The PDK used here is IHP SG13G2 with a modified .lib file: the timing, capacitance and power values were changed, while the .lef, .gds and wire RC files are unchanged. All results below are for the modified .lib, and differ from what the original PDK gives.

File: src/rtl/wb_master_seq_if.sv
// Command/response port plus Wishbone classic initiator bus for wb_master_seq.
// master = the sequencer side, slave = the command source and bus target side.
interface wb_master_seq_if #(
    parameter int ADDR_W = 32,
    parameter int DATA_W = 32
);
    logic              cmd_valid;
    logic              cmd_ready;
    logic              cmd_we;
    logic [3:0]        cmd_sel;
    logic [ADDR_W-1:0] cmd_adr;
    logic [DATA_W-1:0] cmd_dat;

    logic              rsp_valid;
    logic              rsp_ready;
    logic [DATA_W-1:0] rsp_dat;
    logic              rsp_err;

    logic              wbm_cyc_o;
    logic              wbm_stb_o;
    logic              wbm_we_o;
    logic [3:0]        wbm_sel_o;
    logic [ADDR_W-1:0] wbm_adr_o;
    logic [DATA_W-1:0] wbm_dat_o;
    logic              wbm_ack_i;
    logic [DATA_W-1:0] wbm_dat_i;

    modport master (
        input  cmd_valid,
        output cmd_ready,
        input  cmd_we,
        input  cmd_sel,
        input  cmd_adr,
        input  cmd_dat,
        output rsp_valid,
        input  rsp_ready,
        output rsp_dat,
        output rsp_err,
        output wbm_cyc_o,
        output wbm_stb_o,
        output wbm_we_o,
        output wbm_sel_o,
        output wbm_adr_o,
        output wbm_dat_o,
        input  wbm_ack_i,
        input  wbm_dat_i
    );

    modport slave (
        output cmd_valid,
        input  cmd_ready,
        output cmd_we,
        output cmd_sel,
        output cmd_adr,
        output cmd_dat,
        input  rsp_valid,
        output rsp_ready,
        input  rsp_dat,
        input  rsp_err,
        input  wbm_cyc_o,
        input  wbm_stb_o,
        input  wbm_we_o,
        input  wbm_sel_o,
        input  wbm_adr_o,
        input  wbm_dat_o,
        output wbm_ack_i,
        output wbm_dat_i
    );
endinterface

File: src/rtl/wb_master_seq.sv
// Single-outstanding Wishbone classic initiator driven by a valid/ready command port.
// Define WBM_TIMEOUT_EN to abort a bus cycle after TIMEOUT_CYCLES cycles without ack.
module wb_master_seq #(
    parameter int ADDR_W         = 32,
    parameter int DATA_W         = 32,
    parameter int TIMEOUT_CYCLES = 16
) (
    input  logic            wb_clk_i,
    input  logic            wb_rst_i,
    wb_master_seq_if.master bus
);
    typedef enum logic [1:0] {
        IDLE = 2'd0,
        BUS  = 2'd1,
        RESP = 2'd2
    } state_t;

    if (DATA_W != 32 || TIMEOUT_CYCLES < 1) begin : g_bad_cfg
        $error("wb_master_seq: DATA_W must be 32, TIMEOUT_CYCLES >= 1");
    end

    state_t            state;
    state_t            state_n;
    logic              cyc;
    logic              cyc_n;
    logic              we;
    logic              we_n;
    logic [3:0]        sel;
    logic [3:0]        sel_n;
    logic [ADDR_W-1:0] adr;
    logic [ADDR_W-1:0] adr_n;
    logic [DATA_W-1:0] dat;
    logic [DATA_W-1:0] dat_n;
    logic              rsp_valid;
    logic              rsp_valid_n;
    logic [DATA_W-1:0] rsp_dat;
    logic [DATA_W-1:0] rsp_dat_n;
    logic              cmd_ready;
    logic              accept;
    logic              cmd_write;
    logic              done;

    // sel == 0 can never write on the target, so issue it as a read
    assign cmd_write = bus.cmd_we & (|bus.cmd_sel);
    assign cmd_ready = (state == IDLE) & ~wb_rst_i;
    assign accept    = bus.cmd_valid & cmd_ready;

`ifdef WBM_TIMEOUT_EN
    localparam int CNT_W = $clog2(TIMEOUT_CYCLES + 1);

    logic [CNT_W-1:0] cnt;
    logic [CNT_W-1:0] cnt_n;
    logic [CNT_W-1:0] cnt_inc;
    logic             expired;
    logic             rsp_err;
    logic             rsp_err_n;

    assign cnt_inc = cnt + 1'b1;
    assign expired = (cnt_inc == CNT_W'(TIMEOUT_CYCLES));
`endif

    always_comb begin
        state_n     = state;
        cyc_n       = cyc;
        we_n        = we;
        sel_n       = sel;
        adr_n       = adr;
        dat_n       = dat;
        rsp_valid_n = rsp_valid;
        rsp_dat_n   = rsp_dat;
        done        = 1'b0;
`ifdef WBM_TIMEOUT_EN
        cnt_n       = cnt;
        rsp_err_n   = rsp_err;
`endif
        unique case (state)
            IDLE: begin
                if (accept) begin
                    state_n = BUS;
                    cyc_n   = 1'b1;
                    we_n    = cmd_write;
                    sel_n   = bus.cmd_sel;
                    adr_n   = bus.cmd_adr;
                    dat_n   = cmd_write ? bus.cmd_dat : '0;
`ifdef WBM_TIMEOUT_EN
                    cnt_n   = '0;
`endif
                end
            end
            BUS: begin
                if (bus.wbm_ack_i) begin
                    done      = 1'b1;
                    rsp_dat_n = we ? '0 : bus.wbm_dat_i;
                end
`ifdef WBM_TIMEOUT_EN
                // ack on the limit edge still completes normally
                if (bus.wbm_ack_i) begin
                    rsp_err_n = 1'b0;
                end else if (expired) begin
                    done      = 1'b1;
                    rsp_dat_n = '0;
                    rsp_err_n = 1'b1;
                end else begin
                    cnt_n = cnt_inc;
                end
`endif
                if (done) begin
                    state_n     = RESP;
                    cyc_n       = 1'b0;
                    we_n        = 1'b0;
                    sel_n       = '0;
                    adr_n       = '0;
                    dat_n       = '0;
                    rsp_valid_n = 1'b1;
                end
            end
            RESP: begin
                if (bus.rsp_ready) begin
                    state_n     = IDLE;
                    rsp_valid_n = 1'b0;
                end
            end
            default: begin
                state_n     = IDLE;
                cyc_n       = 1'b0;
                we_n        = 1'b0;
                sel_n       = '0;
                adr_n       = '0;
                dat_n       = '0;
                rsp_valid_n = 1'b0;
            end
        endcase
    end

    always_ff @(posedge wb_clk_i or posedge wb_rst_i) begin
        if (wb_rst_i) begin
            state     <= IDLE;
            cyc       <= 1'b0;
            we        <= 1'b0;
            sel       <= '0;
            adr       <= '0;
            dat       <= '0;
            rsp_valid <= 1'b0;
            rsp_dat   <= '0;
        end else begin
            state     <= state_n;
            cyc       <= cyc_n;
            we        <= we_n;
            sel       <= sel_n;
            adr       <= adr_n;
            dat       <= dat_n;
            rsp_valid <= rsp_valid_n;
            rsp_dat   <= rsp_dat_n;
        end
    end

`ifdef WBM_TIMEOUT_EN
    always_ff @(posedge wb_clk_i or posedge wb_rst_i) begin
        if (wb_rst_i) begin
            cnt     <= '0;
            rsp_err <= 1'b0;
        end else begin
            cnt     <= cnt_n;
            rsp_err <= rsp_err_n;
        end
    end

    assign bus.rsp_err = rsp_err;
`else
    assign bus.rsp_err = 1'b0;
`endif

    assign bus.cmd_ready = cmd_ready;
    assign bus.rsp_valid = rsp_valid;
    assign bus.rsp_dat   = rsp_dat;
    assign bus.wbm_cyc_o = cyc;
    assign bus.wbm_stb_o = cyc;
    assign bus.wbm_we_o  = we;
    assign bus.wbm_sel_o = sel;
    assign bus.wbm_adr_o = adr;
    assign bus.wbm_dat_o = dat;
endmodule
File: src/flat_wrapper.sv
// flat-port wrapper written by rule: the top's interface ports become plain ports
module wb_master_seq_flat 
#(
    parameter int ADDR_W         = 32,
    parameter int DATA_W         = 32,
    parameter int TIMEOUT_CYCLES = 16
)
  (wb_clk_i, wb_rst_i, bus_cmd_valid, bus_cmd_ready, bus_cmd_we, bus_cmd_sel, bus_cmd_adr, bus_cmd_dat, bus_rsp_valid, bus_rsp_ready, bus_rsp_dat, bus_rsp_err, bus_wbm_cyc_o, bus_wbm_stb_o, bus_wbm_we_o, bus_wbm_sel_o, bus_wbm_adr_o, bus_wbm_dat_o, bus_wbm_ack_i, bus_wbm_dat_i);
  wb_master_seq_if #(.ADDR_W(ADDR_W), .DATA_W(DATA_W)) bus_i ();
  input  logic wb_clk_i;
  input  logic wb_rst_i;
  input wire logic [$bits(bus_i.cmd_valid)-1:0] bus_cmd_valid;
  output wire logic [$bits(bus_i.cmd_ready)-1:0] bus_cmd_ready;
  input wire logic [$bits(bus_i.cmd_we)-1:0] bus_cmd_we;
  input wire logic [$bits(bus_i.cmd_sel)-1:0] bus_cmd_sel;
  input wire logic [$bits(bus_i.cmd_adr)-1:0] bus_cmd_adr;
  input wire logic [$bits(bus_i.cmd_dat)-1:0] bus_cmd_dat;
  output wire logic [$bits(bus_i.rsp_valid)-1:0] bus_rsp_valid;
  input wire logic [$bits(bus_i.rsp_ready)-1:0] bus_rsp_ready;
  output wire logic [$bits(bus_i.rsp_dat)-1:0] bus_rsp_dat;
  output wire logic [$bits(bus_i.rsp_err)-1:0] bus_rsp_err;
  output wire logic [$bits(bus_i.wbm_cyc_o)-1:0] bus_wbm_cyc_o;
  output wire logic [$bits(bus_i.wbm_stb_o)-1:0] bus_wbm_stb_o;
  output wire logic [$bits(bus_i.wbm_we_o)-1:0] bus_wbm_we_o;
  output wire logic [$bits(bus_i.wbm_sel_o)-1:0] bus_wbm_sel_o;
  output wire logic [$bits(bus_i.wbm_adr_o)-1:0] bus_wbm_adr_o;
  output wire logic [$bits(bus_i.wbm_dat_o)-1:0] bus_wbm_dat_o;
  input wire logic [$bits(bus_i.wbm_ack_i)-1:0] bus_wbm_ack_i;
  input wire logic [$bits(bus_i.wbm_dat_i)-1:0] bus_wbm_dat_i;
  assign bus_i.cmd_valid = bus_cmd_valid;
  assign bus_cmd_ready = bus_i.cmd_ready;
  assign bus_i.cmd_we = bus_cmd_we;
  assign bus_i.cmd_sel = bus_cmd_sel;
  assign bus_i.cmd_adr = bus_cmd_adr;
  assign bus_i.cmd_dat = bus_cmd_dat;
  assign bus_rsp_valid = bus_i.rsp_valid;
  assign bus_i.rsp_ready = bus_rsp_ready;
  assign bus_rsp_dat = bus_i.rsp_dat;
  assign bus_rsp_err = bus_i.rsp_err;
  assign bus_wbm_cyc_o = bus_i.wbm_cyc_o;
  assign bus_wbm_stb_o = bus_i.wbm_stb_o;
  assign bus_wbm_we_o = bus_i.wbm_we_o;
  assign bus_wbm_sel_o = bus_i.wbm_sel_o;
  assign bus_wbm_adr_o = bus_i.wbm_adr_o;
  assign bus_wbm_dat_o = bus_i.wbm_dat_o;
  assign bus_i.wbm_ack_i = bus_wbm_ack_i;
  assign bus_i.wbm_dat_i = bus_wbm_dat_i;
  wb_master_seq #(.ADDR_W(ADDR_W), .DATA_W(DATA_W), .TIMEOUT_CYCLES(TIMEOUT_CYCLES)) u_core (.wb_clk_i(wb_clk_i), .wb_rst_i(wb_rst_i), .bus(bus_i));
endmodule
File: config.mk
export PLATFORM = ihp-sg13g2
export DESIGN_NAME = wb_master_seq_flat
export DESIGN_NICKNAME = d
export VERILOG_FILES = /design/src/rtl/wb_master_seq_if.sv /design/src/rtl/wb_master_seq.sv /design/src/flat_wrapper.sv
export SDC_FILE = /design/constraint.sdc
export NUM_CORES = 1
export LEC_CHECK = 0
export ABC_CLOCK_PERIOD_IN_PS = 2500
export BUFFER_PORTS_ARGS = -buffer_cell sg13g2_buf_2
export CORE_MARGIN = 20
export CORE_UTILIZATION = 30
export DETAILED_ROUTE_END_ITERATION = 10
export GPL_TIMING_DRIVEN = 0
export LIB_FILES = /design/modified/sg13g2_stdcell_typ_1p20V_25C.lib
export PLACE_DENSITY = 0.55
export SLEW_MARGIN = 20
export SYNTH_ARGS = -nofsm -noshare
export SYNTH_HDL_FRONTEND = slang
export SYNTH_SLANG_ARGS = --single-unit
File: constraint.sdc
create_clock -name wb_clk_i -period 2.5 [get_ports wb_clk_i]
set_clock_uncertainty 0.1 [all_clocks]
set_input_delay 0.125 -clock wb_clk_i [delete_from_list [all_inputs] [get_ports wb_clk_i]]
set_output_delay 0.125 -clock wb_clk_i [all_outputs]
set_load 0.01 [all_outputs]
File: ihp-sg13g2_excerpts/config.mk
# Some lines of ihp-sg13g2/config.mk
# The design's config.mk overrides what is set with ?=.
export DONT_USE_CELLS += \
sg13g2_lgcp_1 \
sg13g2_sighold \
sg13g2_slgcp_1 \
sg13g2_dfrbp_2
export CORE_MARGIN ?= 17.5
export PLACE_DENSITY ?= 0.65
export MIN_ROUTING_LAYER    ?= Metal2
export MAX_ROUTING_LAYER    ?= Metal5
File: ihp-sg13g2_excerpts/tech.lef
# Some lines of ihp-sg13g2/lef/sg13g2_tech.lef
LAYER Metal2
  TYPE ROUTING ;
  DIRECTION VERTICAL ;
  PITCH 0.48 ;
  WIDTH 0.20 ;
END Metal2
LAYER Metal3
  TYPE ROUTING ;
  DIRECTION HORIZONTAL ;
  PITCH 0.42 ;
  WIDTH 0.20 ;
END Metal3
LAYER Metal4
  TYPE ROUTING ;
  DIRECTION VERTICAL ;
  PITCH 0.48 ;
  WIDTH 0.20 ;
END Metal4
LAYER Metal5
  TYPE ROUTING ;
  DIRECTION HORIZONTAL ;
  PITCH 0.42 ;
  WIDTH 0.20 ;
END Metal5
# Some lines of ihp-sg13g2/lef/sg13g2_stdcell.lef
SITE CoreSite
  CLASS CORE ;
  SIZE 0.48 BY 3.78 ;
END CoreSite
File: ihp-sg13g2_excerpts/setRC.tcl
# Some lines of ihp-sg13g2/setRC.tcl
# kohm/um and pF/um, for estimates until the routed wires are extracted.
set_layer_rc -layer Metal2 -resistance 2.53519E-03 -capacitance 1.69121E-04
set_layer_rc -layer Metal3 -resistance 1.54329E-03 -capacitance 1.82832E-04
set_layer_rc -layer Metal4 -resistance 6.31424E-04 -capacitance 1.66454E-04
set_layer_rc -layer Metal5 -resistance 6.84051E-04 -capacitance 8.57431E-05
set_wire_rc -signal -resistance 2.07259E-03 -capacitance 1.73072E-04
set_wire_rc -clock -resistance 2.48603E-03 -capacitance 1.44812E-04
File: ihp-sg13g2_excerpts/modified/cells.lib
/* modified .lib (not the original values) */
/* Excerpt of the modified library that the flow read. It holds, for a selection of cell families,
   the type with the most total area after synthesis of the first run. It also covers part of the
   worst setup path after layout of the first run. Delay tables are given for some arcs of that
   path, cut to the rows and columns near its slews and loads. Of an arc's conditions, only those
   that set its delay on the path are kept. The other tables are samples, cut to their first index
   points. Other cells, attributes and tables are omitted. */
/* /design/modified/sg13g2_stdcell_typ_1p20V_25C.lib (modified) */
library (sg13g2_stdcell_typ_1p20V_25C) {
  delay_model : table_lookup;
  capacitive_load_unit (1,pf);
  leakage_power_unit : "1pW";
  time_unit : "1ns";
  voltage_unit : "1V";
  input_threshold_pct_fall : 50;
  input_threshold_pct_rise : 50;
  nom_voltage : 1.2;
  output_threshold_pct_fall : 50;
  output_threshold_pct_rise : 50;
  slew_lower_threshold_pct_fall : 20;
  slew_lower_threshold_pct_rise : 20;
  slew_upper_threshold_pct_fall : 80;
  slew_upper_threshold_pct_rise : 80;
  power_lut_template (POWER_7x7ds1) {
    variable_1 : input_transition_time;
    variable_2 : total_output_net_capacitance;
  }
  lu_table_template (TIMING_DELAY_7x7ds1) {
    variable_1 : input_net_transition;
    variable_2 : total_output_net_capacitance;
  }
  power_lut_template (passive_POWER_7x1ds1) {
    variable_1 : input_transition_time;
  }
  cell (sg13g2_a21o_1) {
    area : 12.7008;
    cell_leakage_power : 197.87;
    pin (X) {
      direction : "output";
      function : "((A1*A2)+B1)";
      max_capacitance : 0.3;
      timing () {
        related_pin : "A1";
        timing_sense : positive_unate;
        timing_type : combinational;
        cell_rise (TIMING_DELAY_7x7ds1) {
          index_1 ("0.0186, 0.0966");
          index_2 ("0.001, 0.0234, 0.039");
          values ( \
            "0.0791533, 0.148431, 0.191564", \
            "0.11431, 0.18371, 0.226822" \
          );
        }
      }
    }
    pin (A1) {
      direction : "input";
      capacitance : 0.00290781;
    }
    pin (A2) {
      direction : "input";
      capacitance : 0.00300385;
    }
    pin (B1) {
      direction : "input";
      capacitance : 0.00281584;
    }
  }
  cell (sg13g2_and2_1) {
    area : 9.072;
    cell_leakage_power : 324.76;
    pin (X) {
      direction : "output";
      function : "(A*B)";
      max_capacitance : 0.3;
      timing () {
        related_pin : "A";
        timing_sense : positive_unate;
        timing_type : combinational;
        cell_rise (TIMING_DELAY_7x7ds1) {
          index_1 ("0.0186, 0.0966");
          index_2 ("0.001, 0.0234");
          values ( \
            "0.0503861, 0.102662", \
            "0.0748503, 0.127866" \
          );
        }
      }
    }
    pin (A) {
      direction : "input";
      capacitance : 0.00274596;
    }
    pin (B) {
      direction : "input";
      capacitance : 0.00273901;
    }
  }
  cell (sg13g2_buf_8) {
    area : 23.5872;
    cell_leakage_power : 1787.14;
    pin (X) {
      direction : "output";
      function : "A";
      max_capacitance : 2.4;
      timing () {
        related_pin : "A";
        timing_sense : positive_unate;
        timing_type : combinational;
        cell_rise (TIMING_DELAY_7x7ds1) {
          index_1 ("0.0186, 0.0966, 0.174");
          index_2 ("0.001, 0.1872");
          values ( \
            "0.0659271, 0.151879", \
            "0.110541, 0.19788", \
            "0.139566, 0.229222" \
          );
        }
      }
    }
    pin (A) {
      direction : "input";
      capacitance : 0.00830881;
    }
  }
  cell (sg13g2_dfrbpq_1) {
    area : 48.9888;
    cell_leakage_power : 750.459;
    pin (Q) {
      direction : "output";
      function : "IQ";
      max_capacitance : 0.3;
      timing () {
        related_pin : "CLK";
        timing_sense : non_unate;
        timing_type : rising_edge;
        cell_fall (TIMING_DELAY_7x7ds1) {
          index_1 ("0.0186, 0.0966, 0.174");
          index_2 ("0.001, 0.0234, 0.039");
          values ( \
            "0.146571, 0.198662, 0.231544", \
            "0.182299, 0.23451, 0.267523", \
            "0.206318, 0.258502, 0.291478" \
          );
        }
      }
    }
    pin (CLK) {
      direction : "input";
      capacitance : 0.00329592;
      internal_power () {
        rise_power (passive_POWER_7x1ds1) {
          index_1 ("0.0186, 0.0966, 0.174");
          values ( \
            "0.0181168, 0.0174832, 0.0175265" \
          );
        }
      }
    }
    pin (D) {
      direction : "input";
      capacitance : 0.00168935;
    }
    pin (RESET_B) {
      direction : "input";
      capacitance : 0.00605313;
    }
    ff (IQ,IQN) {
      clear : "RESET_B'";
      clocked_on : "CLK";
      next_state : "D";
    }
  }
  cell (sg13g2_inv_1) {
    area : 5.4432;
    cell_leakage_power : 109.626;
    pin (Y) {
      direction : "output";
      function : "!(A)";
      max_capacitance : 0.3;
      timing () {
        related_pin : "A";
        timing_sense : negative_unate;
        timing_type : combinational;
        cell_rise (TIMING_DELAY_7x7ds1) {
          index_1 ("0.0186, 0.0966, 0.174");
          index_2 ("0.001, 0.0234");
          values ( \
            "0.0215929, 0.0891417", \
            "0.0418251, 0.133748", \
            "0.0519323, 0.169082" \
          );
        }
      }
    }
    pin (A) {
      direction : "input";
      capacitance : 0.00266673;
    }
  }
  cell (sg13g2_mux2_1) {
    area : 18.144;
    cell_leakage_power : 549.336;
    pin (X) {
      direction : "output";
      function : "(!S*A0)+(S*A1)";
      max_capacitance : 0.3;
      timing () {
        related_pin : "S";
        timing_sense : negative_unate;
        timing_type : combinational;
        when : "(A0 * !A1)";
        cell_fall (TIMING_DELAY_7x7ds1) {
          index_1 ("0.0966, 0.174, 0.3294");
          index_2 ("0.001, 0.0234");
          values ( \
            "0.113515, 0.157078", \
            "0.127556, 0.171041", \
            "0.147696, 0.191244" \
          );
        }
      }
      internal_power () {
        related_pin : "S";
        rise_power (POWER_7x7ds1) {
          index_1 ("0.0186, 0.0966");
          index_2 ("0.001, 0.0234");
          values ( \
            "0.0102568, 0.0106868", \
            "0.0101535, 0.0105618" \
          );
        }
      }
    }
    pin (A0) {
      direction : "input";
      capacitance : 0.00294738;
    }
    pin (A1) {
      direction : "input";
      capacitance : 0.00305769;
    }
    pin (S) {
      direction : "input";
      capacitance : 0.00535333;
    }
  }
  cell (sg13g2_nand2_1) {
    area : 7.2576;
    cell_leakage_power : 101.557;
    pin (Y) {
      direction : "output";
      function : "!(A*B)";
      max_capacitance : 0.3;
      timing () {
        related_pin : "A";
        timing_sense : negative_unate;
        timing_type : combinational;
        cell_rise (TIMING_DELAY_7x7ds1) {
          index_1 ("0.0186, 0.0966, 0.174");
          index_2 ("0.001, 0.0234, 0.039");
          values ( \
            "0.01772, 0.067751, 0.101475", \
            "0.0340904, 0.10102, 0.135947", \
            "0.0422599, 0.12738, 0.166479" \
          );
        }
      }
      internal_power () {
        related_pin : "B";
        rise_power (POWER_7x7ds1) {
          index_1 ("0.0186, 0.0966");
          index_2 ("0.001, 0.0234, 0.039");
          values ( \
            "0.00303068, 0.0032599, 0.00322156", \
            "0.00279366, 0.0030484, 0.00305648" \
          );
        }
      }
    }
    pin (A) {
      direction : "input";
      capacitance : 0.0031168;
    }
    pin (B) {
      direction : "input";
      capacitance : 0.00321637;
    }
  }
  cell (sg13g2_nor3_1) {
    area : 9.072;
    cell_leakage_power : 112.199;
    pin (Y) {
      direction : "output";
      function : "!(A+B+C)";
      max_capacitance : 0.3;
      timing () {
        related_pin : "A";
        timing_sense : negative_unate;
        timing_type : combinational;
        cell_rise (TIMING_DELAY_7x7ds1) {
          index_1 ("0.0186, 0.0966");
          index_2 ("0.001, 0.0234");
          values ( \
            "0.0890493, 0.319698", \
            "0.118714, 0.351461" \
          );
        }
      }
    }
    pin (A) {
      direction : "input";
      capacitance : 0.00334219;
    }
    pin (B) {
      direction : "input";
      capacitance : 0.00335471;
    }
    pin (C) {
      direction : "input";
      capacitance : 0.00321762;
    }
  }
  cell (sg13g2_o21ai_1) {
    area : 9.072;
    cell_leakage_power : 186.161;
    pin (Y) {
      direction : "output";
      function : "!((A1+A2)*B1)";
      max_capacitance : 0.3;
      timing () {
        related_pin : "A2";
        timing_sense : negative_unate;
        timing_type : combinational;
        cell_rise (TIMING_DELAY_7x7ds1) {
          index_1 ("0.0186, 0.0966, 0.174");
          index_2 ("0.001, 0.0234");
          values ( \
            "0.0374296, 0.138473", \
            "0.0562543, 0.161275", \
            "0.0694669, 0.183549" \
          );
        }
      }
    }
    pin (A1) {
      direction : "input";
      capacitance : 0.00343898;
    }
    pin (A2) {
      direction : "input";
      capacitance : 0.00340741;
    }
    pin (B1) {
      direction : "input";
      capacitance : 0.00327382;
    }
  }
  cell (sg13g2_or2_1) {
    area : 9.072;
    cell_leakage_power : 172.343;
    pin (X) {
      direction : "output";
      function : "(A+B)";
      max_capacitance : 0.3;
      timing () {
        related_pin : "A";
        timing_sense : positive_unate;
        timing_type : combinational;
        cell_fall (TIMING_DELAY_7x7ds1) {
          index_1 ("0.0186, 0.0966, 0.174");
          index_2 ("0.001, 0.0234");
          values ( \
            "0.0862373, 0.14636", \
            "0.113542, 0.174429", \
            "0.132613, 0.195066" \
          );
        }
      }
    }
    pin (A) {
      direction : "input";
      capacitance : 0.00254281;
    }
    pin (B) {
      direction : "input";
      capacitance : 0.00236603;
    }
  }
  cell (sg13g2_tielo) {
    area : 7.2576;
    cell_leakage_power : 130.158;
    pin (L_LO) {
      direction : "output";
      function : "0";
    }
  }
}
The following results are with the modified .lib, not the original.
The excerpt's cells in the synthesized netlist of the first run
{ "synth_cells_by_type": {"columns": ["cell_type", "count", "area_um2"], "rows": [
  ["dfrbpq_1", 105, 5143.8],
  ["mux2_1", 70, 1270.1],
  ["nand2_1", 65, 471.7],
  ["and2_1", 36, 326.6],
  ["o21ai_1", 36, 326.6],
  ["nor3_1", 33, 299.4],
  ["buf_8", 10, 235.9],
  ["a21o_1", 1, 12.7],
  ["inv_1", 2, 10.9],
  ["or2_1", 1, 9.1],
  ["tielo", 1, 7.3],
  ["other types (9)", 68, 664.1],
  ["total", 428, 8778.1]
]} }

Slew, load and delay along the final worst setup path of the first run
Loads are pin plus wire capacitance. Wire resistance can move a delay away from a plain table lookup.
{ "layout_launch": {"kind": "flip-flop to flip-flop", "launch_clk_at_ns": 0.3593} }
{ "layout_path_arcs": {"columns": ["cell_type", "pins", "edges", "input_wire_delay_ns", "input_transition_ns", "fanout", "load_cap_pF", "arc_delay_ns"], "rows": [
  ["dfrbpq_1", "CLK->Q", "rise->fall", 0.0000, 0.0384, 1, 0.0084, 0.1729],
  ["buf_8", "A->X", "fall->fall", 0.0000, 0.0330, 8, 0.0377, 0.0976],
  ["or2_1", "A->X", "fall->fall", 0.0004, 0.0343, 1, 0.0042, 0.1004],
  ["buf_4", "A->X", "fall->fall", 0.0000, 0.0301, 2, 0.0070, 0.0851],
  ["o21ai_1", "A2->Y", "fall->rise", 0.0000, 0.0248, 1, 0.0091, 0.0754],
  ["buf_8", "A->X", "rise->rise", 0.0000, 0.0784, 6, 0.0786, 0.1357],
  ["buf_16", "A->X", "rise->rise", 0.0020, 0.0618, 3, 0.0199, 0.0951],
  ["buf_1", "A->X", "rise->rise", 0.0001, 0.0247, 8, 0.0715, 0.2965],
  ["buf_16", "A->X", "rise->rise", 0.0013, 0.3476, 3, 0.0216, 0.1899],
  ["buf_1", "A->X", "rise->rise", 0.0002, 0.0414, 8, 0.0598, 0.2669],
  ["mux2_1", "S->X", "rise->fall", 0.0004, 0.2917, 1, 0.0023, 0.1453]
]} }
{ "layout_capture": {"arrival_ns": 2.0246, "t_required_ns": 2.6501, "path_slack_ns": 0.6255} }

The following results are with the modified .lib, not the original.
==> impl_metrics.csv, run 1 <==
group,metric,value,unit
floorplanning,placement_rows,44,
floorplanning,design.die.area,0.04454,mm^2
yosys,ys.flop_type,"sg13g2_dfrbpq_1",
route,top_layer_used,"Metal4",
route,drt-initial-drc-count,191,
sta,worst_hold_slack,0.009173,ns
setup_path,slowest_stage_delay_cp,0.30,ns
route,via_count,4403,
power,max-vdd-ir-drop,10.25,mV
cells_and_area,synthToLayoutAreaGrowth,55.08,%
route,metal4_wirelength,304,um
setup_path,timing.rr.start,"u_core.state[0]",
placed_design,port_buffers,209,
sta,timing.final.crit_period,1.875,ns
clock_tree,clk-insertion-delay-late,0.36,ns
clock_tree,htreeDepth,4,
cells_and_area,n_antenna_cell,0,
power,cellInternalPower,7135,uW
sta,transition_at_the_pin_with_the_smallest_max_transition_slack,0.5456,ns
power,share_seq_of_total_power,61.4,%
yosys,nets_in_the_synthesized_netlist,534,
grt,antenna_found_initial,0,
yosys,yosys.area.top_type,"sg13g2_dfrbpq_1",
grt,grt_usage,7.356,%
setup_path,worstSetupPathType,"reg -> reg",
setup_path,setup.worst_path.start_class,"flop",
route,metal2_length,13000,um
setup_path,worst_setup_path_end_kind,"flop",
clock_tree,postCtsSetupBuffers,0,
cells_and_area,final_layout_size_suffix_gt1_share,30.51,%
route,routed_wire_length_per_instance,30.35,um
power,p_sw_share,17.60,%
sta,setup_viol,0,
setup_path,cp_num_buf_inv,7,
yosys,yosys.area.top_type_share,58.60,%
clock_tree,cts_tree,"done",
setup_path,crit_path_cell_trace,"buf_8, or2_1, buf_4, o21ai_1, buf_8, buf_16, buf_1, buf_16, buf_1, mux2_1",
clock_tree,clock_path_buffers,2,
yosys,ys_ff_latch,105,
floorplanning,io_pins,212,
yosys,yosys.cell_types.count,20,
sta,final.period_utilization,74.98,%
route,detail_route.drc_violations,0,
power,power.combinational.fraction,20.7,%
outcome,failed_checks,"max-fanout violations",
placed_design,hpwl,18970,um
route,drt-total-wl,24770,um
setup_path,worstPathMaxFanout,8,
sta,drv_fanout,1,
worst_hold_path,worstHoldStart,"bus_cmd_we",
sta,fmax,533.5,MHz
power,leakage,2.358,uW
grt,grt_pass1_wl,36620,um
route,metal3WireLength,11460,um
sta,slew_violations,0,
clock_tree,clock_tree.root_cell,"sg13g2_buf_8",
power,cellPowerDensity,636.3,mW/mm^2
cells_and_area,layout.cells.most_common_list,"209 x sg13g2_buf_2, 106 x sg13g2_dlygate4sd3_1, 105 x sg13g2_dfrbpq_1",
grt,globalRouteOverflowTotal,0,
setup_path,timing.critical_path.arrival,2.02,ns
floorplanning,initial_utilization,30.89,%
cells_and_area,fin_nets,917,
setup_path,worst_path_max_delay_cell,"sg13g2_buf_1",
placed_design,dpl-instance-area,0.01103,mm^2
yosys,post_synth_inst_count,428,
power,p_sw,1525,uW
sta,slew_headroom,78.24,%
outcome,result_of_the_run,"finished with violations",
clock_tree,cts.repair.resized,0,
route,route.detailed.vias_per_inst,5.396,
setup_path,critical_path_required,2.65,ns
power,clock_power_share,17.9,%
floorplanning,dieHeight,211.1,um
cells_and_area,post_route_cell_area,0.01361,mm^2
route,antenna_violating_nets_post_route,0,
floorplanning,fp.dieW,211.1,um
setup_path,critPathTopFamily,"buffers and inverters",
sta,timing_hold_violations_final,0,
sta,grt_setup_unrepaired,"false",
yosys,seq_area_frac_synth,58.60,%
grt,first_global_vias,4797,
yosys,yosysWarnings,1,
cells_and_area,n_fill_cell,1599,
clock_tree,cts.reportedPaths.clkPinSlew,0.04,ns
floorplanning,coreArea,0.02842,mm^2
sta,final.setup.tns,0,ns
placed_design,gp_congestion,0.5946,
clock_tree,cts.sink_count,105,
clock_tree,cts_inserted_buffers,17,
route,drtPass1Iterations,4,
yosys,netlist_top_cells_area,"sg13g2_dfrbpq_1 59%, sg13g2_mux2_1 14%, sg13g2_nand2_1 5.4%",
worst_hold_path,min_path_type,"in -> reg",
yosys,mappedNetlistArea,0.008778,mm^2
clock_tree,ctsHoldBuffers,106,
yosys,avgSynthCellArea,20.51,um^2
grt,grt_max_degree,17,
run,max-cap-violations,0,
floorplanning,tap-cell-count,0,
cells_and_area,layout_commonest_cell,"sg13g2_buf_2",
setup_path,cp-startpoint,"u_core.state[0]",
-- synthesized netlist by cell type (2+ instances only) --
library cell and n:
sg13g2_and2_1 36, sg13g2_nor3_1 33, sg13g2_buf_16 2, sg13g2_mux2_1 70, sg13g2_o21ai_1 36, sg13g2_buf_8 10
sg13g2_buf_1 23, sg13g2_dfrbpq_1 105, sg13g2_nand2b_1 34, sg13g2_nor2_1 4, sg13g2_inv_1 2, sg13g2_nand2_1 65
-- registers in the layout (all words and copies together), names as in the netlist --
signal	flops
u_core.bus.wbm_sel_o	4
u_core.bus.rsp_dat	32
u_core.bus.wbm_adr_o	32
u_core.bus.wbm_dat_o	32
u_core.bus.wbm_cyc_o	1
u_core.bus.wbm_we_o	1
u_core.state	2
u_core.bus.rsp_valid	1
-- kinds of logic (layout without fill, tap and decap cells) --
| group | Yosys count | in the layout | synth area share (%) |
|---|---|---|---|
| and+or+nand+nor | 176 | 176 | 16.97 |
| buffers and inverters | 38 | 426 | 5.912 |
| AOI/OAI and AO/OA | 38 | 38 | 3.969 |
| DFF | 105 | 105 | 58.60 |
| muxes | 70 | 70 | 14.47 |
| other | 1 | 1 | 0.08268 |
-- worst register-to-register path: stages, from the launching register on --
cell and delay (ns):
sg13g2_dfrbpq_1 0.17, sg13g2_buf_8 0.10, sg13g2_or2_1 0.10, sg13g2_buf_4 0.09
sg13g2_o21ai_1 0.08, sg13g2_buf_8 0.14, sg13g2_buf_16 0.10, sg13g2_buf_1 0.30
sg13g2_buf_16 0.19, sg13g2_buf_1 0.27, sg13g2_mux2_1 0.15
-- path summary, 6_finish.rpt --
check	end	slack (ns)	cells past startpoint
max	u_core.bus.wbm_dat_o[16]	0.63	10
min	u_core.bus.wbm_dat_o[11]	0.009	4
max reg2reg	u_core.bus.wbm_dat_o[16]	0.63	10
min reg2reg	u_core.bus.rsp_dat[24]	0.15	2
max in group asynchronous	u_core.bus.wbm_dat_o[25]	1.09	6
min in group asynchronous	u_core.bus.wbm_cyc_o	0.09	3
-- area by class of cell --
cell class,instances,area [um^2],share of cell area (%)
buffer,36,508.0,3.732
clock buffer,24,851.0,6.251
inverter,2,12.70,0.09330
multi-input combinational,284,3108,22.83
sequential,105,5144,37.78
tie,1,7.258,0.05331
timing repair buffer,364,3983,29.26
-- layer usage --
metal | global-route usage [%] | vias to the layer above
Metal5 | 0 | -
Metal4 | 0.03967 | 0
Metal3 | 11.92 | 47
Metal2 | 18.15 | 2068
Metal1 | - | 2288
-- power by group through the flow --
stage | sequential, uW | clock [uW] | combinational (uW)
2_1_floorplan | 5450 | 0 | 810
3_3_place_gp | 5360 | 0 | 1630
3_5_place_dp | 5360 | 0 | 1700
4_1_cts | 5320 | 1570 | 1810
5_1_grt | 5370 | 1640 | 1950
6_report | 5320 | 1550 | 1800
-- stage by stage --
| step | worst slack [ns] | total power (uW) | util, % | cells |
|---|---|---|---|---|
| 6_report | 0.6255 | 8662 | 47.90 | 816 |
| 5_1_grt | 0.5103 | 8955 | 47.90 | 816 |
| 4_1_cts | 0.5909 | 8709 | 47.90 | 816 |
| 3_5_place_dp | 0.6097 | 7057 | 38.82 | 686 |
| 3_3_place_gp | 0.4291 | 6989 | 37.56 | 637 |
| 2_1_floorplan | 0.9403 | 6262 | - | 428 |
Note: power is estimated with default switching activity, not from simulation.
==> inputs of run 2 (changes only) <==
Settings changed: ABC_CLOCK_PERIOD_IN_PS 2500 to 2000, PLACE_DENSITY 0.55 to 0.53.
Clock period 2.5 ns to 2 ns, I/O delays scaled along.
The following results are with the modified .lib, not the original.
==> impl_metrics.csv, run 2 (synthesis gave the netlist of run 1 again) <==
group,metric,value,unit
power,cellPowerDensity,791.8,mW/mm^2
setup_path,timing.rr.end,"u_core.bus.wbm_dat_o[21]",
outcome,result_of_the_run,"finished with violations",
setup_path,timing.critical_path.arrival,1.95,ns
cells_and_area,multi_input_comb_area,0.003108,mm^2
route,drtPass1Iterations,5,
route,routed_wire_length_per_instance,30.28,um
clock_tree,cts_inserted_buffers,17,
setup_path,critical_path_required,2.15,ns
power,leakage,2.356,uW
sta,slew_headroom,78.80,%
power,clock_power_share,17.9,%
cells_and_area,synthToLayoutAreaGrowth,55.73,%
clock_tree,clock_path_buffers,2,
floorplanning,placement_rows,44,
clock_tree,cts.reportedPaths.clkPinSlew,0.04,ns
grt,grt_pass1_wl,36550,um
clock_tree,cts_tree,"done",
outcome,failed_checks,"max-fanout violations",
floorplanning,dieHeight,211.1,um
setup_path,timing.rr.start,"u_core.state[0]",
route,metal3WireLength,11550,um
sta,grt_setup_unrepaired,"false",
route,drt-total-wl,24800,um
sta,final.period_utilization,89.98,%
route,drt-initial-drc-count,160,
cells_and_area,layout_commonest_cell,"sg13g2_buf_2",
floorplanning,fp.dieW,211.1,um
run,max-cap-violations,0,
power,p_sw_share,17.53,%
placed_design,port_buffers,209,
grt,grt_usage,7.403,%
cells_and_area,n_fill_cell,1588,
cells_and_area,fin_nets,920,
power,max-vdd-ir-drop,7.076,mV
cells_and_area,n_antenna_cell,0,
clock_tree,clk-insertion-delay-late,0.37,ns
sta,timing.final.crit_period,1.800,ns
setup_path,setup.reg_to_reg.worst_slack,0.20,ns
power,share_seq_of_total_power,61.4,%
grt,grt_max_degree,17,
power,power,10820,uW
floorplanning,tap-cell-count,0,
worst_hold_path,min_path_type,"in -> async",
cells_and_area,final_layout_size_suffix_gt1_share,30.89,%
route,via_count,4368,
cells_and_area,layout.cells.most_common_list,"213 x sg13g2_buf_2, 109 x sg13g2_dlygate4sd3_1, 105 x sg13g2_dfrbpq_1",
clock_tree,clock_tree.root_cell,"sg13g2_buf_8",
cells_and_area,seqCellArea,0.005144,mm^2
route,antenna_violating_nets_post_route,0,
power,cellInternalPower,8923,uW
floorplanning,design.die.area,0.04454,mm^2
setup_path,worstPathMaxFanout,8,
grt,first_global_vias,4864,
setup_path,setup.worst_path.start_class,"flop",
placed_design,hpwl,18980,um
floorplanning,initial_utilization,30.89,%
sta,worst_hold_slack,0.07326,ns
sta,drv_fanout,1,
placed_design,gp_congestion,0.5791,
setup_path,worst-r2r-cell-count,11,
grt,globalRouteOverflowTotal,0,
clock_tree,cts.sink_count,105,
setup_path,worstSetupPathType,"reg -> reg",
setup_path,worst_setup_path_end_kind,"flop",
route,route.detailed.vias_per_inst,5.333,
power,power.combinational.fraction,20.8,%
power,p_sw,1898,uW
sta,fmax,555.7,MHz
clock_tree,postCtsSetupBuffers,0,
grt,antenna_found_initial,0,
floorplanning,io_pins,212,
floorplanning,coreArea,0.02842,mm^2
sta,setup_viol,0,
cells_and_area,final_core_util,48.10,%
route,detail_route.drc_violations,0,
sta,timing_hold_violations_final,0,
route,metal2_length,13090,um
clock_tree,htreeDepth,4,
route,metal4_wirelength,163,um
sta,transition_at_the_pin_with_the_smallest_max_transition_slack,0.5317,ns
sta,slew_violations,0,
==> run 2: final cells by class <==
cell class / instances / area share, %
multi-input cells: 284 / 22.74
clock buffers: 24 / 6.225
flip-flops and latches: 105 / 37.63
repair buffers: 367 / 29.55
plain buffers: 36 / 3.716
tie cells: 1 / 0.05309
inverters: 2 / 0.09291
==> run 2: timing repair <==
item	in CTS	in global routing
hold endpoints to repair	105	0
gates resized for setup	1	3
hold buffers	109	0
setup endpoints to repair	8	9
gates cloned	0	0
==> run 2: layer usage <==
| layer | share of wire (%) | track usage [%] |
|---|---|---|
| Metal2 | 53 | 18.05 |
| Metal3 | 47 | 12.19 |
| Metal4 | 0.66 | 0 |
| Metal5 | 0 | 0 |
==> run 2: metrics by stage <==
step / TNS [ns] / std cells / worst slack, ns / cell area, um^2
final: 0 / 819 / 0.2005 / 13670
after global routing: 0 / 819 / 0.07509 / 13670
after CTS: 0 / 819 / 0.008531 / 13660
after detailed placement: -1.014 / 686 / -0.1310 / 11030
after global placement: -2.777 / 637 / -0.07926 / 10680
after floorplan: 0 / 428 / 0.4653 / 8780
==> run 2: power groups by stage <==
stage               logic (uW)  registers, uW  clock network [uW]
floorplan                 1010           6810                   0
global placement          2040           6700                   0
detailed placement        2120           6690                   0
CTS                       2260           6650                1980
global route              2430           6700                2060
finish                    2250           6640                1930
==> run 2: how the worst max path moves through the flow <==
stage	start	to	slack, ns	depth (start not counted)
2_1_floorplan	wb_rst_i	u_core.bus.rsp_dat[0]	0.47	1
3_5_place_dp	u_core.state[0]	u_core.bus.wbm_dat_o[19]	-0.13	11
4_1_cts	u_core.state[0]	u_core.bus.wbm_dat_o[21]	0.009	11
6_report	u_core.state[0]	u_core.bus.wbm_dat_o[21]	0.20	11
5_1_grt	u_core.state[1]	u_core.bus.wbm_dat_o[21]	0.08	10
3_3_place_gp	wb_rst_i	u_core.bus.wbm_adr_o[11]	-0.08	2
==> run 2: critical path: stages (launching register included) <==
cell and delay (ns):
sg13g2_dfrbpq_1 0.17, sg13g2_buf_8 0.10, sg13g2_or2_1 0.10, sg13g2_buf_4 0.09
sg13g2_buf_2 0.14, sg13g2_o21ai_1 0.09, sg13g2_buf_8 0.14, sg13g2_buf_16 0.10
sg13g2_buf_2 0.19, sg13g2_buf_16 0.14, sg13g2_buf_2 0.18, sg13g2_mux2_1 0.13
==> inputs of run 3 (changes only) <==
Settings changed: CORE_MARGIN 20 to 24, CORE_UTILIZATION 30 to 45, GPL_TIMING_DRIVEN 0 to unset, PLACE_DENSITY 0.53 to 0.75.
The following results are with the modified .lib, not the original.
==> impl_metrics.csv, run 3 (synthesis gave the netlist of run 1 again) <==
group,metric,value,unit
outcome,result_of_the_run,"finished with violations",
outcome,failed_checks,"max-fanout violations",
grt,grt_pass1_wl,36260,um
grt,globalRouteOverflowTotal,0,
sta,final.setup.tns,0,ns
power,cellPowerDensity,803.7,mW/mm^2
setup_path,setup.worst_path.start_class,"flop",
grt,grt_max_degree,17,
cells_and_area,layout_commonest_cell,"sg13g2_buf_2",
clock_tree,htreeDepth,4,
sta,fmax,664.8,MHz
sta,slew_violations,0,
setup_path,worstSetupPathType,"reg -> reg",
worst_hold_path,min_delay_worst_endpoint,"u_core.bus.wbm_dat_o[31]",
setup_path,timing.rr.end,"u_core.bus.wbm_adr_o[2]",
cells_and_area,n_antenna_cell,0,
sta,timing_hold_violations_final,0,
setup_path,setup.reg_to_reg.worst_slack,0.50,ns
route,detail_route.drc_violations,0,
setup_path,worst_path_max_delay_cell,"sg13g2_o21ai_1",
route,via_count,4333,
placed_design,hpwl,17170,um
setup_path,worstPathMaxFanout,8,
route,antenna_violating_nets_post_route,0,
route,drt-initial-drc-count,247,
grt,first_global_vias,4697,
cells_and_area,final_layout_size_suffix_gt1_share,30.91,%
sta,slew_headroom,80.22,%
floorplanning,fp.dieW,187.7,um
route,route.detailed.vias_per_inst,5.423,
cells_and_area,layout.cells.most_common_list,"219 x sg13g2_buf_2, 111 x sg13g2_dlygate4sd3_1, 105 x sg13g2_dfrbpq_1",
setup_path,crit_path_cell_trace,"or2_1, o21ai_1, buf_2, buf_2, mux2_1",
route,drt-total-wl,24340,um
clock_tree,cts.reportedPaths.clkPinSlew,0.04,ns
run,max-cap-violations,0,
route,routed_wire_length_per_instance,30.47,um
route,metal2_length,13180,um
clock_tree,cts_tree,"done",
sta,transition_at_the_pin_with_the_smallest_max_transition_slack,0.4958,ns
route,top_layer_used,"Metal4",
setup_path,timing.critical_path.arrival,1.65,ns
setup_path,timing.rr.start,"u_core.state[0]",
sta,timing.final.crit_period,1.504,ns
worst_hold_path,min_path_type,"in -> reg",
cells_and_area,synthToLayoutAreaGrowth,51.78,%
sta,setup_viol,0,
sta,drv_fanout,1,
placed_design,gp_congestion,0.6049,
cells_and_area,post_route_cell_area,0.01332,mm^2
clock_tree,cts_inserted_buffers,17,
placed_design,dpl-instance-area,0.01066,mm^2
floorplanning,dieHeight,187.7,um
grt,grt_usage,9.206,%
setup_path,slowest_stage_delay_cp,0.30,ns
sta,final.period_utilization,75.21,%
setup_path,worst_path_most_repeated_cell,"sg13g2_buf_2",
clock_tree,postCtsSetupBuffers,0,
floorplanning,io_pins,212,
route,drtPass1Iterations,4,
worst_hold_path,whs_path_depth,5,
clock_tree,clk-insertion-delay-late,0.35,ns
cells_and_area,fin_nets,900,
setup_path,worst_setup_path_end_kind,"flop",
power,leakage,1.081,uW
cells_and_area,n_fill_cell,790,
clock_tree,clock_tree.root_cell,"sg13g2_buf_8",
floorplanning,design.die.area,0.03522,mm^2
sta,grt_setup_unrepaired,"false",
worst_hold_path,worstHoldStart,"bus_cmd_we",
floorplanning,coreArea,0.01894,mm^2
route,metal4_wirelength,282,um
setup_path,worst-r2r-cell-count,5,
setup_path,critical_path_required,2.14,ns
placed_design,port_buffers,210,
power,max-vdd-ir-drop,24.73,mV
route,metal3WireLength,10880,um
clock_tree,cts.sink_count,105,
grt,antenna_found_initial,0,
clock_tree,clock_path_buffers,2,
floorplanning,placement_rows,36,
floorplanning,initial_utilization,46.34,%
floorplanning,tap-cell-count,0,
## run 3: cell types whose count changed in the layout (fill, tap and decap cells not counted), sizes merged
cell,change
buf,-22
dlygate4sd3,+2
## run 3: timing repair
item | CTS | global route
hold endpoints to repair | 105 | 0
hold buffers | 111 | 0
resized for setup | 0 | 0
## run 3: per-layer routing
layer,vias up,GRT usage (%)
Metal5,-,0
Metal2,2032,23.24
Metal1,2242,-
Metal4,0,0.02486
Metal3,59,14.51
## run 3: worst max path at each step
stage,from,to,depth (start not counted)
finish,u_core.state[0],u_core.bus.wbm_adr_o[2],5
global route,u_core.state[0],u_core.bus.wbm_adr_o[4],5
CTS,u_core.state[0],u_core.bus.wbm_adr_o[2],5
detailed placement,u_core.state[0],u_core.bus.wbm_adr_o[2],5
global placement,u_core.state[0],u_core.bus.wbm_adr_o[4],5
floorplan,wb_rst_i,u_core.bus.rsp_dat[0],1
## run 3: cell type report
type | count | area (um^2) | area share, %
Tie cell | 1 | 7.258 | 0.05447
Sequential cell | 105 | 5144 | 38.61
Clock buffer | 24 | 851.0 | 6.387
Timing Repair Buffer | 383 | 4200 | 31.53
Inverter | 2 | 12.70 | 0.09533
Multi-Input combinational cell | 284 | 3108 | 23.33
## run 3: per-stage QoR
stage | hold slack (ns) | std cells | setup WS, ns | util [%] | power, uW
finish | 0.1185 | 799 | 0.4957 | 70.34 | 10710
global route | 0.1108 | 799 | 0.3835 | 70.34 | 11040
CTS | 0.07195 | 799 | 0.4804 | 70.34 | 10710
detailed placement | 0.1404 | 664 | 0.4900 | 56.27 | 8695
global placement | 0.1377 | 664 | 0.5686 | 56.27 | 8642
floorplan | 0.06248 | 428 | 0.4653 | - | 7827
## run 3: critical path, delay by kind of cell (launching register included)
family	cells	cell delay, ns
DFF	1	0.24
muxes	1	0.12
and+or+nand+nor	1	0.20
AOI/OAI and AO/OA	1	0.30
buffers and inverters	2	0.45
## run 3: where the power goes
part	internal (uW)	total, uW	switching (uW)
Combinational	1190	2140	946
Clock	1260	1900	634
Sequential	6380	6670	290
Total	8840	10700	1870
